File: config.mk
export PLATFORM = asap7
export DESIGN_NAME = hazard_ctrl
export DESIGN_NICKNAME = d
export VERILOG_FILES = /design/src/rtl/hazard_ctrl.sv
export SDC_FILE = /design/constraint.sdc
export NUM_CORES = 1
export LEC_CHECK = 0
export ABC_AREA = 0
export BUFFER_PORTS_ARGS = -buffer_cell BUFx2_ASAP7_75t_R
export CAP_MARGIN = 10
export CORE_UTILIZATION = 37
export CORNER = WC
export CTS_CLUSTER_SIZE = 10
export DETAILED_ROUTE_END_ITERATION = 10
export GPL_TIMING_DRIVEN = 0
export MAX_ROUTING_LAYER = M5
export SYNTH_ARGS = -nofsm -noshare
export SYNTH_HDL_FRONTEND = slang
export SYNTH_SLANG_ARGS = --single-unit
File: constraint.sdc
# times in ps, capacitances in fF
create_clock -name CLK -period 1182 [get_ports CLK]
set_input_delay 236.4 -clock CLK [delete_from_list [all_inputs] [get_ports CLK]]
set_output_delay 236.4 -clock CLK [all_outputs]
set_load 1 [all_outputs]
File: src/rtl/hazard_ctrl.sv
// hazard_ctrl: pipeline sequencer for the 5-stage core.
//   Drives the write enables (xxW) and flushes (xxRST) of the IF/ID, ID/EX,
//   EX/MEM and MEM/WB registers plus the PC enable. It handles load-use
//   bubbles, redirect flushes, I/D-memory wait stalls and the HALT drain.
// Ports:
//   CLK, RST               clock; synchronous active-high reset
//   ihit, dhit             imem data valid / dmem access complete
//   memREQ                 instr in MEM accesses dmem
//   idrs, idrt, idusesRT   ID source operands
//   exDRE, exwsel          EX instr is a load / its destination
//   brtaken, exHALT        EX redirect / HALT in EX
//   pcW, ifidW, ifidRST, idexW, idexRST, exmemW, memwbW   pipeline strobes
//   halted                 pipe drained after HALT
//   stallcnt               saturating count of PC-stall cycles in RUN/DWAIT
module hazard_ctrl #(
  parameter int unsigned CNT_W = 16,
  parameter int unsigned DRAIN = 2
) (
  input  logic             CLK,
  input  logic             RST,
  input  logic             ihit,
  input  logic             dhit,
  input  logic             memREQ,
  input  logic [4:0]       idrs,
  input  logic [4:0]       idrt,
  input  logic             idusesRT,
  input  logic             exDRE,
  input  logic [4:0]       exwsel,
  input  logic             brtaken,
  input  logic             exHALT,
  output logic             pcW,
  output logic             ifidW,
  output logic             ifidRST,
  output logic             idexW,
  output logic             idexRST,
  output logic             exmemW,
  output logic             memwbW,
  output logic             halted,
  output logic [CNT_W-1:0] stallcnt
);

  localparam int unsigned DCW = (DRAIN < 1) ? 1 : $clog2(DRAIN + 1);

  typedef enum logic [1:0] {S_RUN, S_DWAIT, S_DRAIN, S_HALTED} state_t;

  state_t           state, state_n;
  logic [DCW-1:0]   dcnt, dcnt_n;
  logic [CNT_W-1:0] cnt;
  logic             run_eval;
  logic             dstall;
  logic             loaduse;

  assign dstall  = memREQ & ~dhit;
  assign loaduse = exDRE && (exwsel != 5'd0) &&
                   ((exwsel == idrs) || (idusesRT && (exwsel == idrt)));

  always_comb begin
    pcW      = 1'b0;
    ifidW    = 1'b0;
    ifidRST  = 1'b0;
    idexW    = 1'b0;
    idexRST  = 1'b0;
    exmemW   = 1'b0;
    memwbW   = 1'b0;
    halted   = 1'b0;
    state_n  = state;
    dcnt_n   = dcnt;
    run_eval = 1'b0;

    case (state)
      S_RUN:   run_eval = 1'b1;
      // dhit releases the wait and the cycle is arbitrated like RUN;
      // dstall is necessarily 0 then.
      S_DWAIT: run_eval = dhit;
      S_DRAIN: begin
        ifidRST = 1'b1;
        idexRST = 1'b1;
        if (!dstall) begin
          ifidW  = 1'b1;
          idexW  = 1'b1;
          exmemW = 1'b1;
          memwbW = 1'b1;
          // The count is loaded with DRAIN, so halting on the cycle that
          // consumes the last unit gives exactly DRAIN advancing cycles.
          if (dcnt <= DCW'(1)) state_n = S_HALTED;
          else                 dcnt_n  = dcnt - DCW'(1);
        end
      end
      S_HALTED: halted = 1'b1;
      default:  state_n = S_RUN;
    endcase

    if (run_eval) begin
      state_n = S_RUN;
      if (dstall) begin
        state_n = S_DWAIT;
      end else if (exHALT) begin
        ifidW   = 1'b1;
        ifidRST = 1'b1;
        idexW   = 1'b1;
        idexRST = 1'b1;
        exmemW  = 1'b1;
        memwbW  = 1'b1;
        dcnt_n  = DCW'(DRAIN);
        state_n = S_DRAIN;
      end else if (brtaken) begin
        pcW     = 1'b1;
        ifidW   = 1'b1;
        ifidRST = 1'b1;
        idexW   = 1'b1;
        idexRST = 1'b1;
        exmemW  = 1'b1;
        memwbW  = 1'b1;
      end else if (loaduse) begin
        idexW   = 1'b1;
        idexRST = 1'b1;
        exmemW  = 1'b1;
        memwbW  = 1'b1;
      end else if (!ihit) begin
        ifidW   = 1'b1;
        ifidRST = 1'b1;
        idexW   = 1'b1;
        exmemW  = 1'b1;
        memwbW  = 1'b1;
      end else begin
        pcW     = 1'b1;
        ifidW   = 1'b1;
        idexW   = 1'b1;
        exmemW  = 1'b1;
        memwbW  = 1'b1;
      end
    end

    // Reset forces every strobe low for the whole reset cycle.
    if (RST) begin
      pcW     = 1'b0;
      ifidW   = 1'b0;
      ifidRST = 1'b0;
      idexW   = 1'b0;
      idexRST = 1'b0;
      exmemW  = 1'b0;
      memwbW  = 1'b0;
      halted  = 1'b0;
    end
  end

  always_ff @(posedge CLK) begin
    if (RST) begin
      state <= S_RUN;
      dcnt  <= '0;
      cnt   <= '0;
    end else begin
      state <= state_n;
      dcnt  <= dcnt_n;
      if (((state == S_RUN) || (state == S_DWAIT)) && !pcW && (cnt != '1))
        cnt <= cnt + CNT_W'(1);
    end
  end

  assign stallcnt = RST ? '0 : cnt;

endmodule
File: asap7_excerpts/config.mk
# Excerpt of asap7/config.mk
# The design's config.mk overrides what is set with ?=.
export DONT_USE_CELLS          = *x1p*_ASAP7* *xp*_ASAP7*
export DONT_USE_CELLS          += SDF* ICG*
export IO_PLACER_H             ?= M4
export IO_PLACER_V             ?= M5
export MIN_ROUTING_LAYER       ?= M2
export MIN_CLK_ROUTING_LAYER   ?= M4
export MAX_ROUTING_LAYER       ?= M7
File: asap7_excerpts/tech.lef
# Excerpt of asap7/lef/asap7_tech_1x_201209.lef
LAYER M1
  TYPE ROUTING ;
  DIRECTION VERTICAL ;
  PITCH 0.036 ;
  WIDTH 0.018 ;
END M1
LAYER M2
  TYPE ROUTING ;
  DIRECTION HORIZONTAL ;
  WIDTH 0.018 ;
  PITCH 0.045 0.036 ;
END M2
LAYER M3
  TYPE ROUTING ;
  DIRECTION VERTICAL ;
  PITCH 0.036 ;
  WIDTH 0.018 ;
END M3
LAYER M4
  TYPE ROUTING ;
  DIRECTION HORIZONTAL ;
  PITCH 0.048 ;
  WIDTH 0.024 ;
END M4
LAYER M5
  TYPE ROUTING ;
  DIRECTION VERTICAL ;
  PITCH 0.048 ;
  WIDTH 0.024 ;
END M5
LAYER M6
  TYPE ROUTING ;
  DIRECTION HORIZONTAL ;
  PITCH 0.064 ;
  WIDTH 0.032 ;
END M6
LAYER M7
  TYPE ROUTING ;
  DIRECTION VERTICAL ;
  PITCH 0.064 ;
  WIDTH 0.032 ;
  TYPE ROUTING ;
  DIRECTION VERTICAL ;
END M7
# Excerpt of asap7/lef/asap7sc7p5t_28_R_1x_220121a.lef
SITE asap7sc7p5t
  CLASS CORE ;
  SIZE 0.054 BY 0.270 ;
END asap7sc7p5t
File: asap7_excerpts/setRC.tcl
# Excerpt of asap7/setRC.tcl
# kohm/um and fF/um, for estimates until the routed wires are extracted.
set_layer_rc -layer M2 -resistance 4.62311E-02 -capacitance 1.84542E-01
set_layer_rc -layer M3 -resistance 3.63251E-02 -capacitance 1.53955E-01
set_layer_rc -layer M4 -resistance 2.03083E-02 -capacitance 1.89434E-01
set_layer_rc -layer M5 -resistance 1.93005E-02 -capacitance 1.71593E-01
set_layer_rc -layer M6 -resistance 1.18619E-02 -capacitance 1.76146E-01
set_layer_rc -layer M7 -resistance 1.25311E-02 -capacitance 1.47030E-01
set_wire_rc -signal -resistance 3.23151E-02 -capacitance 1.73323E-01
set_wire_rc -clock -resistance 5.13971E-02 -capacitance 1.44549E-01
File: asap7_excerpts/cells.lib
/* Excerpt of the cell library that the flow read, with its values unchanged. It holds, for a
   selection of cell families, the type with the most total area after synthesis. It also covers
   part of the worst setup path after synthesis. Some of that path's arcs have their delay table, in
   full. Of an arc's conditions, only those that set its delay on the path are kept. Further tables
   are examples, with their first few index points only. Units and nominal conditions, the same in
   each file, are given once. Everything else is left out. */
/* asap7/lib/NLDM/asap7sc7p5t_AO_RVT_SS_nldm_211120.lib.gz */
library (asap7sc7p5t_AO_RVT_SS_nldm_211120) {
  delay_model : table_lookup;
  capacitive_load_unit (1,ff);
  leakage_power_unit : "1pW";
  time_unit : "1ps";
  voltage_unit : "1V";
  nom_temperature : 100;
  nom_voltage : 0.63;
  operating_conditions (PVT_0P63V_100C) {
    process : 1;
    temperature : 100;
    voltage : 0.63;
  }
  lu_table_template (delay_template_7x7_x1) {
    variable_1 : input_net_transition;
    variable_2 : total_output_net_capacitance;
  }
  cell (AO21x1_ASAP7_75t_R) {
    area : 0.08748;
    leakage_power () {
      value : 1595.57;
    }
    pin (Y) {
      direction : output;
      function : "(A1 * A2) + (B)";
      max_capacitance : 46.08;
      timing () {
        related_pin : "A2";
        timing_sense : positive_unate;
        timing_type : combinational;
        cell_rise (delay_template_7x7_x1) {
          index_1 ("5, 10, 20, 40, 80, 160, 320");
          index_2 ("0.72, 1.44, 2.88, 5.76, 11.52, 23.04, 46.08");
          values ( \
            "24.4655, 29.6977, 39.3113, 57.8986, 94.7772, 168.357, 315.449", \
            "25.9485, 31.1672, 40.7861, 59.387, 96.265, 169.87, 316.949", \
            "29.2245, 34.4322, 44.0687, 62.605, 99.4946, 173.092, 320.203", \
            "34.8006, 40.0565, 49.6817, 68.3356, 105.252, 178.875, 325.962", \
            "42.3147, 47.6701, 57.4692, 76.366, 113.337, 186.941, 334.056", \
            "53.1456, 58.6693, 68.5221, 87.3676, 124.479, 198.424, 345.4", \
            "67.5889, 73.6681, 83.787, 102.76, 139.896, 213.751, 361.178" \
          );
        }
      }
    }
    pin (A1) {
      direction : input;
      capacitance : 0.514506;
    }
    pin (A2) {
      direction : input;
      capacitance : 0.528252;
    }
    pin (B) {
      direction : input;
      capacitance : 0.529141;
    }
  }
}
/* asap7/lib/NLDM/asap7sc7p5t_SEQ_RVT_SS_nldm_220123.lib */
library (asap7sc7p5t_SEQ_RVT_SS_nldm_220123) {
  power_lut_template (passive_power_template_7x1) {
    variable_1 : input_transition_time;
  }
  cell (DFFHQNx1_ASAP7_75t_R) {
    area : 0.2916;
    leakage_power () {
      value : 3148.24;
    }
    pin (QN) {
      direction : output;
      function : "IQN";
      max_capacitance : 46.08;
    }
    pin (CLK) {
      direction : input;
      capacitance : 0.446638;
      internal_power () {
        when : "(!D * !QN)";
        fall_power (passive_power_template_7x1) {
          index_1 ("5, 10");
          values ( \
            "0.451302, 0.449199" \
          );
        }
      }
    }
    pin (D) {
      direction : input;
      capacitance : 0.524726;
    }
    ff (IQN,IQNN) {
      clocked_on : "CLK";
      next_state : "!D";
    }
  }
}
/* asap7/lib/NLDM/asap7sc7p5t_SIMPLE_RVT_SS_nldm_211120.lib.gz */
library (asap7sc7p5t_SIMPLE_RVT_SS_nldm_211120) {
  lu_table_template (delay_template_7x7_x1) {
    variable_1 : input_net_transition;
    variable_2 : total_output_net_capacitance;
  }
  power_lut_template (power_template_7x7_x1) {
    variable_1 : input_transition_time;
    variable_2 : total_output_net_capacitance;
  }
  cell (NAND2x1_ASAP7_75t_R) {
    area : 0.08748;
    pin (Y) {
      direction : output;
      function : "(!A) + (!B)";
      max_capacitance : 46.08;
      timing () {
        related_pin : "A";
        timing_sense : negative_unate;
        timing_type : combinational;
        cell_rise (delay_template_7x7_x1) {
          index_1 ("5, 10, 20, 40, 80, 160, 320");
          index_2 ("0.72, 1.44, 2.88, 5.76, 11.52, 23.04, 46.08");
          values ( \
            "15.0962, 19.883, 29.2549, 47.7918, 84.6969, 158.391, 305.688", \
            "16.7544, 21.5823, 30.9931, 49.4975, 86.3887, 160.096, 307.408", \
            "20.3222, 25.1208, 34.5319, 53.1347, 90.0094, 163.691, 310.89", \
            "27.0473, 32.5429, 42.1174, 60.3528, 97.3364, 171.251, 318.23", \
            "36.5192, 44.0199, 56.3233, 75.6876, 112.783, 186.234, 333.076", \
            "49.6106, 59.9014, 76.6312, 102.907, 143.096, 216.843, 363.528", \
            "67.8863, 81.7722, 104.887, 140.586, 195.538, 278.349, 425.004" \
          );
        }
      }
    }
    pin (A) {
      direction : input;
      capacitance : 0.924899;
    }
    pin (B) {
      direction : input;
      capacitance : 0.924444;
    }
  }
  cell (NOR2x1_ASAP7_75t_R) {
    area : 0.08748;
    leakage_power () {
      value : 1352.53;
    }
    pin (Y) {
      direction : output;
      function : "(!A * !B)";
      max_capacitance : 46.08;
      internal_power () {
        related_pin : "B";
        rise_power (power_template_7x7_x1) {
          index_1 ("5, 10, 20");
          index_2 ("0.72, 1.44");
          values ( \
            "0.179063, 0.181669", \
            "0.174262, 0.177388", \
            "0.170389, 0.172932" \
          );
        }
      }
    }
    pin (A) {
      direction : input;
      capacitance : 0.940205;
    }
    pin (B) {
      direction : input;
      capacitance : 0.955654;
    }
  }
  cell (XNOR2x2_ASAP7_75t_R) {
    area : 0.16038;
    leakage_power () {
      value : 3279.96;
    }
    pin (Y) {
      direction : output;
      function : "(A * B) + (!A * !B)";
      max_capacitance : 92.16;
      timing () {
        related_pin : "B";
        timing_sense : negative_unate;
        timing_type : combinational;
        when : "!A";
        cell_fall (delay_template_7x7_x1) {
          index_1 ("5, 10, 20, 40, 80, 160, 320");
          index_2 ("1.44, 2.88, 5.76, 11.52, 23.04, 46.08, 92.16");
          values ( \
            "51.3078, 56.915, 65.9731, 81.4372, 110.101, 166.17, 277.841", \
            "52.9318, 58.5412, 67.5719, 83.0683, 111.733, 167.797, 279.48", \
            "55.9515, 61.5495, 70.5937, 86.0931, 114.759, 170.833, 282.501", \
            "61.3654, 66.9726, 76.0082, 91.496, 120.165, 176.244, 287.913", \
            "69.093, 74.6678, 83.7015, 99.2027, 127.833, 183.915, 295.574", \
            "80.7825, 86.3606, 95.3609, 110.77, 139.363, 195.42, 307.062", \
            "97.6364, 103.203, 112.251, 127.734, 156.332, 212.305, 323.952" \
          );
        }
      }
    }
    pin (A) {
      direction : input;
      capacitance : 0.902191;
    }
    pin (B) {
      direction : input;
      capacitance : 0.858791;
    }
  }
}
Cells and area after synthesis, for the excerpt's cell types
Instances and area: DFFHQNx1 (number 20, area of all instances 5.832 sq um); NOR2x1 (number 23, area of all instances 2.012 sq um); AO21x1 (number 19, area of all instances 1.662 sq um); XNOR2x2 (number 8, area of all instances 1.283 sq um); NAND2x1 (number 10, area of all instances 0.875 sq um); types not in the excerpt (26) (number 98, area of all instances 9.535 sq um); total (number 178, area of all instances 21.199 sq um).

Slew, load and delay along the worst setup path after synthesis
Ideal clock, no wire load.

Kind: input -> output. Arrival at the input port: 236.4 ps.

Arcs: XNOR2x2 (pins B->Y, edge in and out rise->fall, slew at the input 0.0 ps, load 0.37 fF, cell delay 45.5 ps, arrival at the output 281.9 ps); OA211x2 (pins C->Y, edge in and out fall->fall, slew at the input 13.6 ps, load 1.02 fF, cell delay 56.3 ps, arrival at the output 338.2 ps); AO31x2 (pins A1->Y, edge in and out fall->fall, slew at the input 22.4 ps, load 2.83 fF, cell delay 35.9 ps, arrival at the output 374.1 ps); NAND2x1 (pins A->Y, edge in and out fall->rise, slew at the input 20.9 ps, load 1.55 fF, cell delay 26.2 ps, arrival at the output 400.2 ps); AO21x1 (pins A2->Y, edge in and out rise->rise, slew at the input 33.6 ps, load 0.53 fF, cell delay 31.6 ps, arrival at the output 431.8 ps); AND4x1 (pins D->Y, edge in and out rise->rise, slew at the input 15.3 ps, load 1.00 fF, cell delay 48.1 ps, arrival at the output 479.9 ps).

Arrival time: 479.9 ps. Data required time: 945.6 ps. Setup slack: 465.7 ps.

==> flow_summary.json <==
{
  "max_cap_viol_count": 0,
  "h-tree-depth": 1,
  "synth_nets": 202,
  "irDropWorstVdd_uv": 332.4,
  "leakage_uw": 0.3300,
  "synth.most_common_cell": "NOR2x1",
  "grt_pass1_vias": 1717,
  "fillers": 334,
  "yosysTopAreaCell": "DFFHQNx1",
  "drt_iter0_markers": 30,
  "cts_tree": "built",
  "die_h_um": 9.569,
  "setup-tns-final_ps": 0,
  "synth_compound_area_share_pct": 21.94,
  "via_per_inst": 6.163,
  "chipWidth_um": 9.569,
  "cts_setup_buffers": 0,
  "drive_above_1_share_pct": 43.42,
  "final.setup.worst_slack_ps": 394.7,
  "clockBufferDepth": 2,
  "finalSetupViolCount": 0,
  "syn_inst": 178,
  "synthToLayoutAreaGrowth_pct": 24.62,
  "async_flop_share_pct": 0,
  "max_slew.worst_pin.slew_ps": 99.44,
  "cts-resized-gates": 0,
  "r2r_slack_ps": 670,
  "ys_ff_latch": 20,
  "synth.top_cell.area_share_pct": 27.51,
  "synth_common_cells": "NOR2x1, DFFHQNx1, AO21x1",
  "outcome": "completed",
  "grt_pass1_wl_um": 750,
  "io_pins": 48,
  "vias": 1738,
  "antenna_cells": 0,
  "drt_wl_total_um": 448,
  "p_total_uw": 34.90,
  "relSlewSlack_pct": 68.92,
  "synth_adder_area_share_pct": 0,
  "grt_max_degree": 13,
  "wl_per_cell_um": 1.589,
  "fin_crit_sh_pct": 66.61,
  "fin_util_pct": 48.28,
  "initial_core_util_pct": 38.74,
  "placeableCoreArea_um2": 54.72,
  "yosysUniqueCellTypes": 31,
  "ys.flop_type": "DFFHQNx1",
  "dp_hpwl_um": 358,
  "synth-xor-area-share_pct": 6.809,
  "cts_hold_buf": 0,
  "skew_ps": 8.787,
  "yosys.area_share.simple_pct": 35.97,
  "ant_nets": 0,
  "syn_avg_cell_area_um2": 0.1191,
  "fin_hold_ws_ps": 89.65,
  "startpoint_type": "input pin",
  "period_needed_ps": 787.3,
  "routabilityCongestion": 0.5544,
  "ys_top_cells_by_area": "DFFHQNx1, NOR2x1, AO21x1",
  "grt_usage_pct": 8.321,
  "synth_comb_area_leader": "simple AND/OR/NAND/NOR gates",
  "ys_warn_count": 1,
  "cts_root_buffer": "BUFx2",
  "drcViolationCount": 0,
  "clock_latency_ps": 73,
  "netlist_area_um2": 21.20,
  "cts.sinks": 20,
  "nets": 253,
  "dp_slack_ps": 396.3,
  "critical_path_class": "in -> out",
  "clkSlewWorstSetupHoldPaths_ps": 56,
  "io_buffers": 46,
  "numCtsBuffers": 3,
  "cp-end-kind": "output port",
  "arrival_ps": 551,
  "powerDensity_mw_per_mm2": 1321,
  "hold_class": "reg -> reg",
  "dr.pass1.iters": 4,
  "gr-total-overflow": 0,
  "fmax_mhz": 1270,
  "synth.yosys.seq_area_share_pct": 27.51,
  "final_hold_viol_count": 0,
  "rows": 27,
  "required_ps": 946,
  "grt_setup_unrepaired": "false",
  "final_max_slew_viol_count": 0,
  "die_area_um2": 91.57,
  "path_max_fanout": 4
}
==> where the power goes <==
| group | total (µW) | internal [µW] | switching (µW) |
|---|---|---|---|
| sequential | 16.9 | 16.3 | 0.471 |
| combinational | 10.3 | 5.06 | 4.97 |
| clock | 7.72 | 2.35 | 5.36 |
==> final timing paths <==
path	to	depth (start not counted)	startpoint
setup / recovery	pcW	8	exwsel[2]
hold / removal	cnt[15]	1	cnt[15]
setup reg to reg	cnt[13]	7	cnt[2]
hold reg to reg	cnt[15]	1	cnt[15]
==> registers in the layout, summed over array words and instances, names as in the netlist <==
register  cells
dcnt          2
cnt          16
state         2
==> cell families (layout without fill, tap and decap cells) <==
kind of cell | count (synthesis) | count (layout)
simple gates | 79 | 79
compound gates | 43 | 43
buf+inv | 27 | 77
flops | 20 | 20
xor+xnor | 9 | 9
==> layer usage <==
layer | track usage (%) | wire length, µm | vias up
M7 | - | 0 | -
M6 | - | 0 | 0
M4 | 1.700 | 30 | 30
M1 | - | - | 722
M2 | 14.28 | 190 | 900
M3 | 12.25 | 203 | 86
M5 | 2.879 | 23 | 0
==> critical path, cell delays in order <==
cell	delay, ps
BUFx2	27
XNOR2x2	54
OA211x2	57
AO31x2	37
NAND2x1	29
AO21x1	33
AND4x1	45
BUFx2	30
==> final cells by class <==
type	instances	area (µm²)	share of cell area (%)
well taps	54	1.575	5.960
clock buffers	3	0.2187	0.8278
multi-input cells	131	13.72	51.93
repair buffers	46	3.353	12.69
flip-flops and latches	20	5.832	22.08
plain buffers	12	0.9914	3.753
clock inverters	1	0.07290	0.2759
inverters	15	0.6561	2.483
==> cells in the final DEF, fill, tap and decap left out, types with 2 or more instances in the layout <==
cell / n
NOR3x1: 2
XNOR2x2: 8
AND2x2: 6
OR4x2: 4
AND3x1: 7
OR5x1: 3
OR3x1: 8
AOI21x1: 7
AND5x1: 2
OA21x2: 6
AND4x1: 8
DFFHQNx1: 20
INVx1: 15
OA211x2: 5
OAI21x1: 2
BUFx3: 3
NAND2x1: 10
AO31x2: 2
BUFx2: 57
AO21x1: 19
NOR2x1: 23
==> through the flow <==
stage | instances | area (µm²)
after floorplan | 178 | 21.20
after global placement | 278 | 26.13
after detailed placement | 278 | 26.13
after CTS | 282 | 26.42
after global routing | 282 | 26.42
final | 282 | 26.42
No activity file was read; power rests on OpenSTA's default activity.
